## src/rtl/mem_arbiter_pkg.sv

```systemverilog
// mem_arbiter_pkg: shared constants, size encodings and helpers for the
// memory arbiter slice.
package mem_arbiter_pkg;

  localparam int          DATA_WIDTH = 32;
  localparam logic [31:0] ZERO_DATA  = 32'h0000_0000;

  // LSB access size encodings; 2'b11 is illegal and handled as a word
  localparam logic [1:0] SIZE_BYTE = 2'b00;
  localparam logic [1:0] SIZE_HALF = 2'b01;
  localparam logic [1:0] SIZE_WORD = 2'b10;

  // addr[17:16] value that selects the memory-mapped IO region
  localparam logic [1:0] IO_ADDR_HI_DEFAULT = 2'b11;

  // Number of byte beats an access of the given size needs
  function automatic logic [2:0] size_to_len(input logic [1:0] size);
    case (size)
      SIZE_BYTE: return 3'd1;
      SIZE_HALF: return 3'd2;
      default:   return 3'd4;
    endcase
  endfunction

endpackage

```

## src/rtl/mem_arbiter_if.sv

```systemverilog
// mem_arbiter_if: requester, ROB and RAM-port signals of the memory arbiter.
// The slave modport is the arbiter; master is its environment.
interface mem_arbiter_if;
  import mem_arbiter_pkg::*;

  logic                  in_fetcher_ce;
  logic [DATA_WIDTH-1:0] in_fetcher_pc;
  logic                  out_fetcher_ce;
  logic [DATA_WIDTH-1:0] out_fetcher_instr;

  logic                  in_lsb_ce;
  logic                  in_lsb_rw;
  logic [DATA_WIDTH-1:0] in_lsb_addr;
  logic [1:0]            in_lsb_size;
  logic [DATA_WIDTH-1:0] in_lsb_data;
  logic                  out_lsb_ce;
  logic [DATA_WIDTH-1:0] out_lsb_data;

  logic                  in_rob_misbranch;

  logic                  out_ram_rw;
  logic [DATA_WIDTH-1:0] out_ram_addr;
  logic [7:0]            out_ram_data;
  logic [7:0]            in_ram_data;
  logic                  in_io_buffer_full;

  modport slave (
    input  in_fetcher_ce, in_fetcher_pc,
    output out_fetcher_ce, out_fetcher_instr,
    input  in_lsb_ce, in_lsb_rw, in_lsb_addr, in_lsb_size, in_lsb_data,
    output out_lsb_ce, out_lsb_data,
    input  in_rob_misbranch,
    output out_ram_rw, out_ram_addr, out_ram_data,
    input  in_ram_data, in_io_buffer_full
  );

  modport master (
    output in_fetcher_ce, in_fetcher_pc,
    input  out_fetcher_ce, out_fetcher_instr,
    output in_lsb_ce, in_lsb_rw, in_lsb_addr, in_lsb_size, in_lsb_data,
    input  out_lsb_ce, out_lsb_data,
    output in_rob_misbranch,
    input  out_ram_rw, out_ram_addr, out_ram_data,
    output in_ram_data, in_io_buffer_full
  );

endinterface

```

## src/rtl/mem_req_slot.sv

```systemverilog
// mem_req_slot: holds one latched request pulse until the arbiter grants it.
// A flush drops a held read and refuses a read arriving in the same cycle;
// writes survive a flush.
module mem_req_slot
  import mem_arbiter_pkg::*;
(
  input  logic                  clk,
  input  logic                  rst,
  input  logic                  en,
  input  logic                  set,
  input  logic                  clear,
  input  logic                  flush,
  input  logic                  set_rw,
  input  logic [DATA_WIDTH-1:0] set_addr,
  input  logic [1:0]            set_size,
  input  logic [DATA_WIDTH-1:0] set_data,
  output logic                  pending,
  output logic                  rw,
  output logic [DATA_WIDTH-1:0] addr,
  output logic [1:0]            size,
  output logic [DATA_WIDTH-1:0] data
);

  // Latch a new request (overwriting any held one), otherwise drop on grant or flush
  always_ff @(posedge clk) begin
    if (rst) begin
      pending <= 1'b0;
      rw      <= 1'b0;
      addr    <= ZERO_DATA;
      size    <= SIZE_BYTE;
      data    <= ZERO_DATA;
    end else if (en) begin
      if (set && !(flush && !set_rw)) begin
        pending <= 1'b1;
        rw      <= set_rw;
        addr    <= set_addr;
        size    <= set_size;
        data    <= set_data;
      end else if (clear || (flush && !rw)) begin
        pending <= 1'b0;
      end
    end
  end

endmodule

```

## src/rtl/mem_arbiter.sv

```systemverilog
// mem_arbiter: grants the fetcher or the LSB access to the byte-wide RAM/IO
// port, splits accesses into byte beats and assembles little-endian reads.
// Optional macro MEM_ARB_ROUND_ROBIN_EN: alternate grants on contention
// instead of fixed LSB priority.
module mem_arbiter
  import mem_arbiter_pkg::*;
#(
  parameter logic [1:0] IO_ADDR_HI = IO_ADDR_HI_DEFAULT
) (
  input  logic          clk,
  input  logic          rst,
  input  logic          rdy,
  mem_arbiter_if.slave  bus
);

  typedef enum logic [1:0] {IDLE, READ, WRITE} state_t;

  state_t                state, state_d;
  logic                  src_lsb, src_lsb_d;
  logic [DATA_WIDTH-1:0] base, base_d;
  logic [2:0]            len, len_d;
  logic [DATA_WIDTH-1:0] wdata, wdata_d;
  logic [2:0]            cnt, cnt_d;
  logic [DATA_WIDTH-1:0] rbuf, rbuf_d;
  logic [1:0]            rd_idx;

  logic                  ram_rw_d;
  logic [DATA_WIDTH-1:0] ram_addr_d;
  logic [7:0]            ram_data_d;
  logic                  fetch_ce_d, lsb_ce_d;
  logic [DATA_WIDTH-1:0] fetch_instr_d, lsb_data_d;

  logic                  f_pending, f_rw, l_pending, l_rw;
  logic [DATA_WIDTH-1:0] f_addr, f_data, l_addr, l_data;
  logic [1:0]            f_size, l_size;
  logic                  f_req, l_req, sel_lsb, grant;
  logic                  sel_rw, grant_stall, cur_stall;
  logic [DATA_WIDTH-1:0] sel_addr, sel_data;
  logic [1:0]            sel_size;

  mem_req_slot u_fetch_slot (
    .clk(clk), .rst(rst), .en(rdy),
    .set(bus.in_fetcher_ce), .clear(grant && !sel_lsb), .flush(bus.in_rob_misbranch),
    .set_rw(1'b0), .set_addr(bus.in_fetcher_pc), .set_size(SIZE_WORD), .set_data(ZERO_DATA),
    .pending(f_pending), .rw(f_rw), .addr(f_addr), .size(f_size), .data(f_data)
  );

  mem_req_slot u_lsb_slot (
    .clk(clk), .rst(rst), .en(rdy),
    .set(bus.in_lsb_ce), .clear(grant && sel_lsb), .flush(bus.in_rob_misbranch),
    .set_rw(bus.in_lsb_rw), .set_addr(bus.in_lsb_addr), .set_size(bus.in_lsb_size),
    .set_data(bus.in_lsb_data),
    .pending(l_pending), .rw(l_rw), .addr(l_addr), .size(l_size), .data(l_data)
  );

  // A read is not granted on the very edge where a misbranch flushes it
  assign f_req = f_pending && !bus.in_rob_misbranch;
  assign l_req = l_pending && !(bus.in_rob_misbranch && !l_rw);

`ifdef MEM_ARB_ROUND_ROBIN_EN
  logic last_fetch;

  // Remember who was served last; starting at "fetch" lets the LSB win first
  always_ff @(posedge clk) begin
    if (rst)
      last_fetch <= 1'b1;
    else if (rdy && grant)
      last_fetch <= !sel_lsb;
  end

  assign sel_lsb = l_req && (!f_req || last_fetch);
`else
  assign sel_lsb = l_req;
`endif

  assign sel_rw      = sel_lsb ? l_rw   : f_rw;
  assign sel_addr    = sel_lsb ? l_addr : f_addr;
  assign sel_size    = sel_lsb ? l_size : f_size;
  assign sel_data    = sel_lsb ? l_data : f_data;
  assign grant_stall = (sel_addr[17:16] == IO_ADDR_HI) && bus.in_io_buffer_full;
  assign cur_stall   = (base[17:16] == IO_ADDR_HI) && bus.in_io_buffer_full;

  // Next-state and next registered outputs; cnt counts edges since grant in
  // READ and completed beats in WRITE
  always_comb begin
    state_d       = state;
    src_lsb_d     = src_lsb;
    base_d        = base;
    len_d         = len;
    wdata_d       = wdata;
    cnt_d         = cnt;
    rbuf_d        = rbuf;
    rd_idx        = cnt[1:0] - 2'd2;
    ram_rw_d      = 1'b0;
    ram_addr_d    = ZERO_DATA;
    ram_data_d    = 8'h00;
    fetch_ce_d    = 1'b0;
    fetch_instr_d = bus.out_fetcher_instr;
    lsb_ce_d      = 1'b0;
    lsb_data_d    = bus.out_lsb_data;
    grant         = 1'b0;
    case (state)
      IDLE: begin
        if (f_req || l_req) begin
          grant      = 1'b1;
          src_lsb_d  = sel_lsb;
          base_d     = sel_addr;
          len_d      = size_to_len(sel_size);
          wdata_d    = sel_data;
          rbuf_d     = ZERO_DATA;
          ram_addr_d = sel_addr;
          if (sel_rw) begin
            state_d = WRITE;
            if (grant_stall) begin
              cnt_d = 3'd0;
            end else begin
              ram_rw_d   = 1'b1;
              ram_data_d = sel_data[7:0];
              cnt_d      = 3'd1;
            end
          end else begin
            state_d = READ;
            cnt_d   = 3'd1;
          end
        end
      end
      READ: begin
        if (bus.in_rob_misbranch) begin
          state_d = IDLE;
        end else begin
          if (cnt < len)
            ram_addr_d = base + 32'(cnt);
          if (cnt >= 3'd2)
            rbuf_d[{rd_idx, 3'b000} +: 8] = bus.in_ram_data;
          if (cnt == len + 3'd1) begin
            state_d = IDLE;
            if (src_lsb) begin
              lsb_ce_d   = 1'b1;
              lsb_data_d = rbuf_d;
            end else begin
              fetch_ce_d    = 1'b1;
              fetch_instr_d = rbuf_d;
            end
          end else begin
            cnt_d = cnt + 3'd1;
          end
        end
      end
      WRITE: begin
        if (cnt == len) begin
          state_d  = IDLE;
          lsb_ce_d = 1'b1;
        end else begin
          ram_addr_d = base + 32'(cnt);
          if (!cur_stall) begin
            ram_rw_d   = 1'b1;
            ram_data_d = wdata[{cnt[1:0], 3'b000} +: 8];
            cnt_d      = cnt + 3'd1;
          end
        end
      end
      default: state_d = IDLE;
    endcase
  end

  // State, access context and all port outputs; everything holds while rdy is low
  always_ff @(posedge clk) begin
    if (rst) begin
      state                 <= IDLE;
      src_lsb               <= 1'b0;
      base                  <= ZERO_DATA;
      len                   <= 3'd0;
      wdata                 <= ZERO_DATA;
      cnt                   <= 3'd0;
      rbuf                  <= ZERO_DATA;
      bus.out_ram_rw        <= 1'b0;
      bus.out_ram_addr      <= ZERO_DATA;
      bus.out_ram_data      <= 8'h00;
      bus.out_fetcher_ce    <= 1'b0;
      bus.out_fetcher_instr <= ZERO_DATA;
      bus.out_lsb_ce        <= 1'b0;
      bus.out_lsb_data      <= ZERO_DATA;
    end else if (rdy) begin
      state                 <= state_d;
      src_lsb               <= src_lsb_d;
      base                  <= base_d;
      len                   <= len_d;
      wdata                 <= wdata_d;
      cnt                   <= cnt_d;
      rbuf                  <= rbuf_d;
      bus.out_ram_rw        <= ram_rw_d;
      bus.out_ram_addr      <= ram_addr_d;
      bus.out_ram_data      <= ram_data_d;
      bus.out_fetcher_ce    <= fetch_ce_d;
      bus.out_fetcher_instr <= fetch_instr_d;
      bus.out_lsb_ce        <= lsb_ce_d;
      bus.out_lsb_data      <= lsb_data_d;
    end
  end

endmodule

```

## src/flat_wrapper.sv

```systemverilog
// flat-port wrapper written by rule: the top's interface ports become plain ports
module mem_arbiter_flat import mem_arbiter_pkg::*;
#(
  parameter logic [1:0] IO_ADDR_HI = IO_ADDR_HI_DEFAULT
)
  (clk, rst, rdy, bus_in_fetcher_ce, bus_in_fetcher_pc, bus_out_fetcher_ce, bus_out_fetcher_instr, bus_in_lsb_ce, bus_in_lsb_rw, bus_in_lsb_addr, bus_in_lsb_size, bus_in_lsb_data, bus_out_lsb_ce, bus_out_lsb_data, bus_in_rob_misbranch, bus_out_ram_rw, bus_out_ram_addr, bus_out_ram_data, bus_in_ram_data, bus_in_io_buffer_full);
  mem_arbiter_if bus_i ();
  input  logic clk;
  input  logic rst;
  input  logic rdy;
  input wire logic [$bits(bus_i.in_fetcher_ce)-1:0] bus_in_fetcher_ce;
  input wire logic [$bits(bus_i.in_fetcher_pc)-1:0] bus_in_fetcher_pc;
  output wire logic [$bits(bus_i.out_fetcher_ce)-1:0] bus_out_fetcher_ce;
  output wire logic [$bits(bus_i.out_fetcher_instr)-1:0] bus_out_fetcher_instr;
  input wire logic [$bits(bus_i.in_lsb_ce)-1:0] bus_in_lsb_ce;
  input wire logic [$bits(bus_i.in_lsb_rw)-1:0] bus_in_lsb_rw;
  input wire logic [$bits(bus_i.in_lsb_addr)-1:0] bus_in_lsb_addr;
  input wire logic [$bits(bus_i.in_lsb_size)-1:0] bus_in_lsb_size;
  input wire logic [$bits(bus_i.in_lsb_data)-1:0] bus_in_lsb_data;
  output wire logic [$bits(bus_i.out_lsb_ce)-1:0] bus_out_lsb_ce;
  output wire logic [$bits(bus_i.out_lsb_data)-1:0] bus_out_lsb_data;
  input wire logic [$bits(bus_i.in_rob_misbranch)-1:0] bus_in_rob_misbranch;
  output wire logic [$bits(bus_i.out_ram_rw)-1:0] bus_out_ram_rw;
  output wire logic [$bits(bus_i.out_ram_addr)-1:0] bus_out_ram_addr;
  output wire logic [$bits(bus_i.out_ram_data)-1:0] bus_out_ram_data;
  input wire logic [$bits(bus_i.in_ram_data)-1:0] bus_in_ram_data;
  input wire logic [$bits(bus_i.in_io_buffer_full)-1:0] bus_in_io_buffer_full;
  assign bus_i.in_fetcher_ce = bus_in_fetcher_ce;
  assign bus_i.in_fetcher_pc = bus_in_fetcher_pc;
  assign bus_out_fetcher_ce = bus_i.out_fetcher_ce;
  assign bus_out_fetcher_instr = bus_i.out_fetcher_instr;
  assign bus_i.in_lsb_ce = bus_in_lsb_ce;
  assign bus_i.in_lsb_rw = bus_in_lsb_rw;
  assign bus_i.in_lsb_addr = bus_in_lsb_addr;
  assign bus_i.in_lsb_size = bus_in_lsb_size;
  assign bus_i.in_lsb_data = bus_in_lsb_data;
  assign bus_out_lsb_ce = bus_i.out_lsb_ce;
  assign bus_out_lsb_data = bus_i.out_lsb_data;
  assign bus_i.in_rob_misbranch = bus_in_rob_misbranch;
  assign bus_out_ram_rw = bus_i.out_ram_rw;
  assign bus_out_ram_addr = bus_i.out_ram_addr;
  assign bus_out_ram_data = bus_i.out_ram_data;
  assign bus_i.in_ram_data = bus_in_ram_data;
  assign bus_i.in_io_buffer_full = bus_in_io_buffer_full;
  mem_arbiter #(.IO_ADDR_HI(IO_ADDR_HI)) u_core (.clk(clk), .rst(rst), .rdy(rdy), .bus(bus_i));
endmodule
```

## config.mk

```make
export PLATFORM = asap7
export DESIGN_NAME = mem_arbiter_flat
export DESIGN_NICKNAME = d
export VERILOG_FILES = /design/src/rtl/mem_arbiter_pkg.sv /design/src/rtl/mem_arbiter_if.sv /design/src/rtl/mem_req_slot.sv /design/src/rtl/mem_arbiter.sv /design/src/flat_wrapper.sv
export SDC_FILE = /design/constraint.sdc
export NUM_CORES = 1
export LEC_CHECK = 0
export BUFFER_PORTS_ARGS = -buffer_cell BUFx2_ASAP7_75t_R
export CAP_MARGIN = 15
export CORE_ASPECT_RATIO = 0.8
export CORE_UTILIZATION = 55
export CORNER = TC
export CTS_BUF_LIST = BUFx16f_ASAP7_75t_R
export DETAILED_ROUTE_END_ITERATION = 10
export HOLD_SLACK_MARGIN = 10.0
export PLACE_DENSITY = 0.79
export SLEW_MARGIN = 10
export SYNTH_ARGS = -nofsm -noshare
export SYNTH_HDL_FRONTEND = slang
export SYNTH_HIERARCHICAL = 1
export SYNTH_MINIMUM_KEEP_SIZE = 0
export SYNTH_SLANG_ARGS = --single-unit
```

## constraint.sdc

```tcl
# times in ps, capacitances in fF
create_clock -name clk -period 427 [get_ports clk]
set_clock_uncertainty 20 [all_clocks]
set_input_delay 42.7 -clock clk [delete_from_list [all_inputs] [get_ports clk]]
set_output_delay 42.7 -clock clk [all_outputs]
set_load 0.5 [all_outputs]
```

==> Flow_metrics.wiki, run 1 <==
{| class="wikitable"
! Metric !! Value
|-
| Outcome || complete, no violations
|-
| Launch point of the critical path || u_core/cnt[1]$_SDFFE_PP0P_
|-
| Endpoint of the most critical register-to-register path || u_core/bus.out_fetcher_instr[25]$_SDFFE_PP0P_
|-
| Multi-input combinational cell area || 127 um^2
|-
| Most frequent standard cell in the layout excluding fill and tap cells || BUFx2_ASAP7_75t_R
|-
| Drt first pass iters || 4
|-
| Insertion delay of the later-clocked pin in the worst-skew pair || 74 ps
|-
| Top cells by area in the synthesized netlist || DFFHQNx1_ASAP7_75t_R (39%), OA211x2_ASAP7_75t_R (13%), AOI211x1_ASAP7_75t_R (9.3%)
|-
| Worst slack at placement || between 30 and 40 ps
|-
| Synth async-reset ratio || 0%
|-
| Number of buffers inserted to repair setup after CTS || 0
|-
| Starting density of the core || 56.0%
|-
| TritonCTS Buffers || 19
|-
| Die boundary width || about 26 um
|-
| Synth Cell Area || around 260 um^2
|-
| Final design instance area without fill || 294 um^2
|-
| Via count of the first global-routing pass || 17,500
|-
| TritonCTS clock tree || built
|-
| Final design utilization || 63.1%
|-
| Number of different library cells in the post-synthesis netlist || 45
|-
| Fill cell count || roughly 2,200
|-
| Die height || roughly 21 um
|-
| Ratio of routed vias to standard cells || 7.64
|-
| Sequential cell area || 101 um^2
|-
| Maximum number of pins on one net before global-route repair || 97
|-
| Setup ws final || just over 30 ps
|-
| Placed Cells || 2,300
|-
| Number of input and output port buffers inserted || 220
|-
| Critical path start-end classification || register to register
|-
| Antenna diode count || 0
|-
| Number of hold-slack violations in the final timing report || 0
|-
| Max Cap Violations || 0
|-
| Cell chain of the critical path || BUFx6f > NAND2x1 > OR4x1 > AND3x2 > NOR3x1 > BUFx6f > NAND2x1 > OA211x2
|-
| First-pass GRT wire length || about 9.2 mm
|-
| Post-synthesis sequential area ratio || 39.0%
|-
| GRT Residual Overflow || 0
|-
| Synth warnings || 35
|-
| Required time at the worst-slack endpoint || between 400 and 500 ps
|-
| Layout net count || roughly 2,500
|-
| Placed Area || between 200 and 300 um^2
|-
| Worst-Margin Slew || 265 ps
|-
| WP data arrival || 434 ps
|-
| Dominant cell type by area after synthesis || DFFHQNx1_ASAP7_75t_R
|-
| Maximum vdd ir drop || between 4000 and 5000 uV
|-
| Post-route fraction of the period consumed by the critical path || 92.9%
|-
| Number of H-tree levels || 1
|-
| Area of the core || between 400 and 500 um^2
|-
| R2R depth || 8
|-
| Die Footprint || roughly 560 um^2
|-
| Final setup violation count || 0
|-
| Total power density per cell area || about 6700 nW/um^2
|-
| Worst hold-check path type || primary input to register
|-
| Setup slack on the worst flop-to-flop path || a little over 30 ps
|-
| Instance count along the most critical hold path || 4
|-
| First DRT Iteration DRCs || 642
|-
| Total Routing Usage GR || 12.3%
|-
| Maximum net fanout on the critical path || 46
|-
| Clock transition at the registers of the reported paths || 16 ps
|-
| Headroom to the max-slew limit || 17.2%
|-
| Fraction of synthesized cell area taken by the top area cell type || between 30% and 40%
|-
| Post-DP HPWL || 3.95 mm
|-
| Max Root-Sink Buffers || 3
|-
| Synthesized area divided by synthesized cell count || 0.127 um^2
|-
| Min Hold Slack || approximately 19 ps
|-
| Last element of the critical path || u_core/bus.out_fetcher_instr[25]$_SDFFE_PP0P_
|-
| Share of final-layout standard cells stronger than drive strength 1 || 40.3%
|-
| Delay of the slowest cell on the worst path || 74 ps
|-
| Fmax || between 2 and 3 GHz
|-
| Total detailed-routing wirelength || 5.92 mm
|-
| Minimum period implied by the final worst setup slack || 397 ps
|-
| Boundary Pins || about 220
|-
| Via count || just under 20,000
|-
| Power, Total || just under 2 mW
|-
| Last weighted congestion value of the routability-driven placer || 0.593
|-
| RSZ-0062 raised after global routing || no
|-
| Critical path's slowest cell || DFFHQNx1_ASAP7_75t_R
|-
| Master cell of the clock root buffer || BUFx16f_ASAP7_75t_R
|-
| Most used flip-flop cell after synthesis || DFFHQNx1_ASAP7_75t_R
|-
| Synth Register Bits || 348
|-
| Final Max Tran Viols || 0
|-
| Leakage dissipation || 275 nW
|-
| Post-synthesis instance total || 2,040
|-
| WL/cell || 2.34 um
|-
| Endpoint type of the worst setup path || register
|-
| Clk sink count || approximately 350
|-
| Setup_tns || 0 ps
|-
| Number of nets with antenna violations after routing || 0
|-
| Worst flop-to-flop path startpoint || u_core/cnt[1]$_SDFFE_PP0P_
|-
| Rows || 71
|-
| CP startpoint kind || register
|-
| Final cell count without fillers || 2,530
|-
| DRC || 0
|-
| Area growth, synth to finish || 12.8%
|-
| Most used cells in the layout excluding fill and tap cells || BUFx2_ASAP7_75t_R (417), INVx1_ASAP7_75t_R (407), DFFHQNx1_ASAP7_75t_R (348), OA211x2_ASAP7_75t_R (281), NAND2x1_ASAP7_75t_R (146)
|}
-- cell usage after synthesis (all sizes together), types with 2 or more instances --
master	number
NOR2	41
AND2	126
OR3	30
NOR3	4
INV	407
AO21	104
OR5	5
AOI211	138
XOR2	6
AND5	2
BUF	175
OA222	4
DFFHQN	348
AO222	4
OA211	281
AND3	12
OAI21	23
OAI22	36
AOI21	19
AO22	16
XNOR2	10
AND4	4
OR2	23
AO221	15
OR4	17
AO32	6
NAND2	146
AOI22	12
OA21	20
-- cell type report --
cell class / instances / share of cell area (%)
inverter: 407 / 6.09
tie: 39 / 0.581
clock inverter: 12 / 0.243
tap: 142 / 1.41
clock buffer: 20 / 2.19
timing repair buffer: 454 / 11.7
sequential: 348 / 34.6
multi-input combinational: 1108 / 43.2
-- layer usage --
metal	vias to the layer above	global-route usage (%)	routed length, um	part of all wire [%]
M1	7514	-	-	-
M2	10400	31.0	2390	40
M3	1264	23.2	2700	46
M4	184	3.56	651	11
M5	0	2.26	177	3.0
M6	0	0	0	0
M7	-	0	0	0
-- worst max-delay path: cells and delay by family, from the launching register on --
| kind | cells | cell delay (ps) |
|---|---|---|
| flip-flops | 1 | 74 |
| AND/OR/NAND/NOR | 5 | 152 |
| buffers and inverters | 2 | 81 |
| AO/OA/AOI/OAI | 1 | 30 |
-- worst min path at each step --
stage / startpoint / to
floorplan: u_core/u_fetch_slot/addr[21]$_SDFFE_PP0P_ / u_core/u_fetch_slot/addr[21]$_SDFFE_PP0P_
global placement: u_core/u_fetch_slot/data[17]$_SDFFE_PP0P_ / u_core/u_fetch_slot/data[17]$_SDFFE_PP0P_
detailed placement: u_core/u_fetch_slot/addr[7]$_SDFFE_PP0P_ / u_core/u_fetch_slot/addr[7]$_SDFFE_PP0P_
CTS: rdy / u_core/bus.out_ram_data[1]$_SDFFE_PP0P_
global route: rdy / u_core/bus.out_ram_data[1]$_SDFFE_PP0P_
finish: bus_in_rob_misbranch / u_core/bus.out_lsb_ce$_SDFFE_PP0P_
-- logic make-up (layout without fill, tap and decap cells) --
logic type,Yosys count,after routing,share of synthesized area (%)
flip-flops,348,348,39.0
other,2,39,0.0336
adder cells (fa/ha/maj),1,1,0.0785
AND/OR/NAND/NOR,411,411,14.3
buffers and inverters,582,893,12.2
XOR/XNOR,16,16,1.00
AO/OA/AOI/OAI,680,680,33.4
-- power breakdown --
group / switching, mW / leakage [nW] / total [mW] / internal, mW
clock network: 0.332 / 10.9 / 0.664 / 0.331
logic: 0.146 / 187 / 0.267 / 0.122
registers: 0.0307 / 77.1 / 1.05 / 1.02
total: 0.509 / 275 / 1.98 / 1.47
-- repair_timing --
item / CTS / global route
endpoints found under the hold margin: 98 / 0
gates resized for setup: 0 / 0
hold buffers: 198 / 0
No activity file was read; power rests on OpenSTA's default activity.
==> run 2, diff against run 1 <==
==> constraint.sdc (replaced) <==
# times in ps, capacitances in fF
create_clock -name clk -period 427 [get_ports clk]
set_clock_uncertainty 20 [all_clocks]
set_input_delay 85.4 -clock clk [delete_from_list [all_inputs] [get_ports clk]]
set_output_delay 85.4 -clock clk [all_outputs]
set_load 0.5 [all_outputs]
==> run 2 against run 1 <==
Count of clock-buffer cells in the layout up 1. Non-clock buffer count shrank 197. Critical endpoint is now u_core/bus.out_ram_addr[22]$_SDFFE_PP0P_. Fmax rose by 1.5%. Critical path type unchanged. Global-route usage decreased by 0.77 points. Largest power group unchanged. Critical path depth shrank 2. Die area unchanged. Register-to-register slack gained 6 ps.
==> Flow_metrics.wiki, run 2 (same netlist as run 1, synthesis figures left out) <==
{| class="wikitable"
! Metric !! Value
|-
| Outcome || complete, no violations
|-
| Maximum number of pins on one net before global-route repair || 152 (+57%)
|-
| Total Routing Usage GR || 11.5% (-0.77 points)
|-
| Total power density per cell area || 7040 nW/um^2 (+4.2%)
|-
| Total length of routed M3 wires || 2.41 mm (-11%)
|-
| WP data arrival || 422 ps (-12 ps)
|-
| Clock transition at the registers of the reported paths || 17 ps (about the same)
|-
| Last weighted congestion value of the routability-driven placer || 0.592 (-0.27%)
|-
| Number of buffers inserted to repair setup after CTS || 0 (unchanged)
|-
| Share of final-layout standard cells stronger than drive strength 1 || 35.0% (-5.3 points)
|-
| Via count of the first global-routing pass || 16,300 (-6.9%)
|-
| Worst hold-check path type || primary input to register
|-
| Post-route fraction of the period consumed by the critical path || 91.5% (-1.4 points)
|-
| Required time at the worst-slack endpoint || 458 ps (-6 ps)
|-
| Leakage dissipation || 264 nW (-4.2%)
|-
| Layout net count || 2,295 (-7.9%)
|-
| First DRT Iteration DRCs || 525 (-18%)
|-
| Via count || 18,500 (-4.3%)
|-
| Max Root-Sink Buffers || 3 (unchanged)
|-
| Die Footprint || 564 um^2 (unchanged)
|-
| Fmax || 2.56 GHz (+1.5%)
|-
| Routed length on M2 || 2.34 mm (-2.0%)
|-
| Headroom to the max-slew limit || 12.3% (-4.9 points)
|-
| Area of the core || 465 um^2 (unchanged)
|-
| First-pass GRT wire length || 8.65 mm (-5.8%)
|-
| Final setup violation count || 0 (unchanged)
|-
| Starting density of the core || 56.0% (unchanged)
|-
| Setup_tns || 0 ps (unchanged)
|-
| Number of H-tree levels || 1 (unchanged)
|-
| Max Cap Violations || 0 (unchanged)
|-
| Rows || 71 (unchanged)
|-
| # resized after CTS || 0 (unchanged)
|-
| Most frequent standard cell in the layout excluding fill and tap cells || INVx1_ASAP7_75t_R
|-
| Endpoint type of the worst setup path || register
|-
| Master cell of the clock root buffer || BUFx16f_ASAP7_75t_R
|-
| Post-DP HPWL || 3.92 mm (-0.72%)
|-
| Die boundary width || 26.3 um (unchanged)
|-
| Min Hold Slack || 16.6 ps (-2.35 ps)
|-
| Minimum period implied by the final worst setup slack || 391 ps (-6.03 ps)
|-
| Fill cell count || 2,327 (+5.3%)
|-
| Final Max Tran Viols || 0 (unchanged)
|-
| Number of input and output port buffers inserted || 220 (unchanged)
|-
| CP startpoint kind || register
|-
| Most used cells in the layout excluding fill and tap cells || INVx1_ASAP7_75t_R (404), DFFHQNx1_ASAP7_75t_R (348), OA211x2_ASAP7_75t_R (281), BUFx2_ASAP7_75t_R (219), NAND2x1_ASAP7_75t_R (146)
|-
| TritonCTS clock tree || built
|-
| DRC || 0 (unchanged)
|-
| Die height || 21.5 um (unchanged)
|-
| Ratio of routed vias to standard cells || 7.93 (+3.8%)
|-
| Area growth, synth to finish || 7.62%
|-
| Cts-stage hold buffer count || 0 (-100%)
|-
| Number of nets with antenna violations after routing || 0 (unchanged)
|-
| Worst-Margin Slew || 281 ps (+15.6 ps)
|-
| Maximum vdd ir drop || 3100 uV (-30%)
|-
| Insertion delay of the later-clocked pin in the worst-skew pair || 76 ps (+2 ps)
|-
| RSZ-0062 raised after global routing || no
|-
| Antenna diode count || 0 (unchanged)
|-
| Total detailed-routing wirelength || 5.55 mm (-6.2%)
|-
| Boundary Pins || 221 (unchanged)
|-
| WL/cell || 2.38 um (+1.7%)
|-
| Maximum net fanout on the critical path || 10 (-78%)
|-
| M4 Wirelength || 658 um (+1.1%)
|-
| Clk sink count || 348 (unchanged)
|-
| Drt first pass iters || 4 (unchanged)
|-
| TritonCTS Buffers || 19 (unchanged)
|-
| Critical path start-end classification || register to register
|-
| GRT Residual Overflow || 0 (unchanged)
|-
| Number of hold-slack violations in the final timing report || 0 (unchanged)
|}
-- run 2: area by class of cell --
class	count	area, um^2	area share (%)
clock inverters	10	0.685	0.245
clock buffers	21	6.74	2.41
well taps	142	4.14	1.48
inverters	407	17.9	6.39
repair buffers	257	20.6	7.36
tie cells	39	1.71	0.609
multi-input cells	1108	127	45.3
flip-flops and latches	348	101	36.3
-- run 2: final timing paths --
kind                                            from                                  endpoint  slack (ps)  cells after the start
min                                              rst       u_core/u_fetch_slot/rw$_SDFFE_PP0P_          17                      2
min reg2reg  u_core/u_lsb_slot/data[12]$_SDFFE_PP0P_   u_core/u_lsb_slot/data[12]$_SDFFE_PP0P_          38                      1
max                       u_core/cnt[1]$_SDFFE_PP0P_  u_core/bus.out_ram_addr[22]$_SDFFE_PP0P_          36                      6
max reg2reg               u_core/cnt[1]$_SDFFE_PP0P_  u_core/bus.out_ram_addr[22]$_SDFFE_PP0P_          36                      6
-- run 2: routing by layer --
metal / up-vias / track usage, % / part of all wire (%)
M1: 7119 / - / -
M6: 0 / 0 / 0
M7: - / 0 / 0
M3: 1294 / 20.7 / 44
M2: 9914 / 30.5 / 42
M5: 0 / 1.61 / 2.5
M4: 163 / 3.54 / 12
-- run 2: metrics by stage --
stage | setup WS (ps) | std cells | utilization [%] | cell area [um^2] | power (mW)
after global placement | 28.6 | 2301 | 58.6 | 273 | 1.31
after global routing | 30.2 | 2332 | 60.2 | 280 | 2.01
after detailed placement | 22.9 | 2301 | 58.6 | 273 | 1.31
after floorplan | 64.1 | 2077 | - | 262 | 1.27
after CTS | 43.0 | 2332 | 60.2 | 280 | 1.97
final | 36.2 | 2332 | 60.2 | 280 | 1.97
-- run 2: report_power, final --
group | switching [mW] | total [mW] | leakage (nW) | internal [mW]
clock network | 0.338 | 0.685 | 11.4 | 0.347
logic | 0.136 | 0.236 | 175 | 0.0997
registers | 0.0308 | 1.05 | 77.1 | 1.02
-- run 2: critical path, stage by stage, from the launching register on --
cell,delay [ps]
DFFHQNx1_ASAP7_75t_R,75
OA211x2_ASAP7_75t_R,53
OR4x1_ASAP7_75t_R,69
OR3x1_ASAP7_75t_R,60
OR3x2_ASAP7_75t_R,50
XNOR2x1_ASAP7_75t_R,25
OAI22x1_ASAP7_75t_R,16
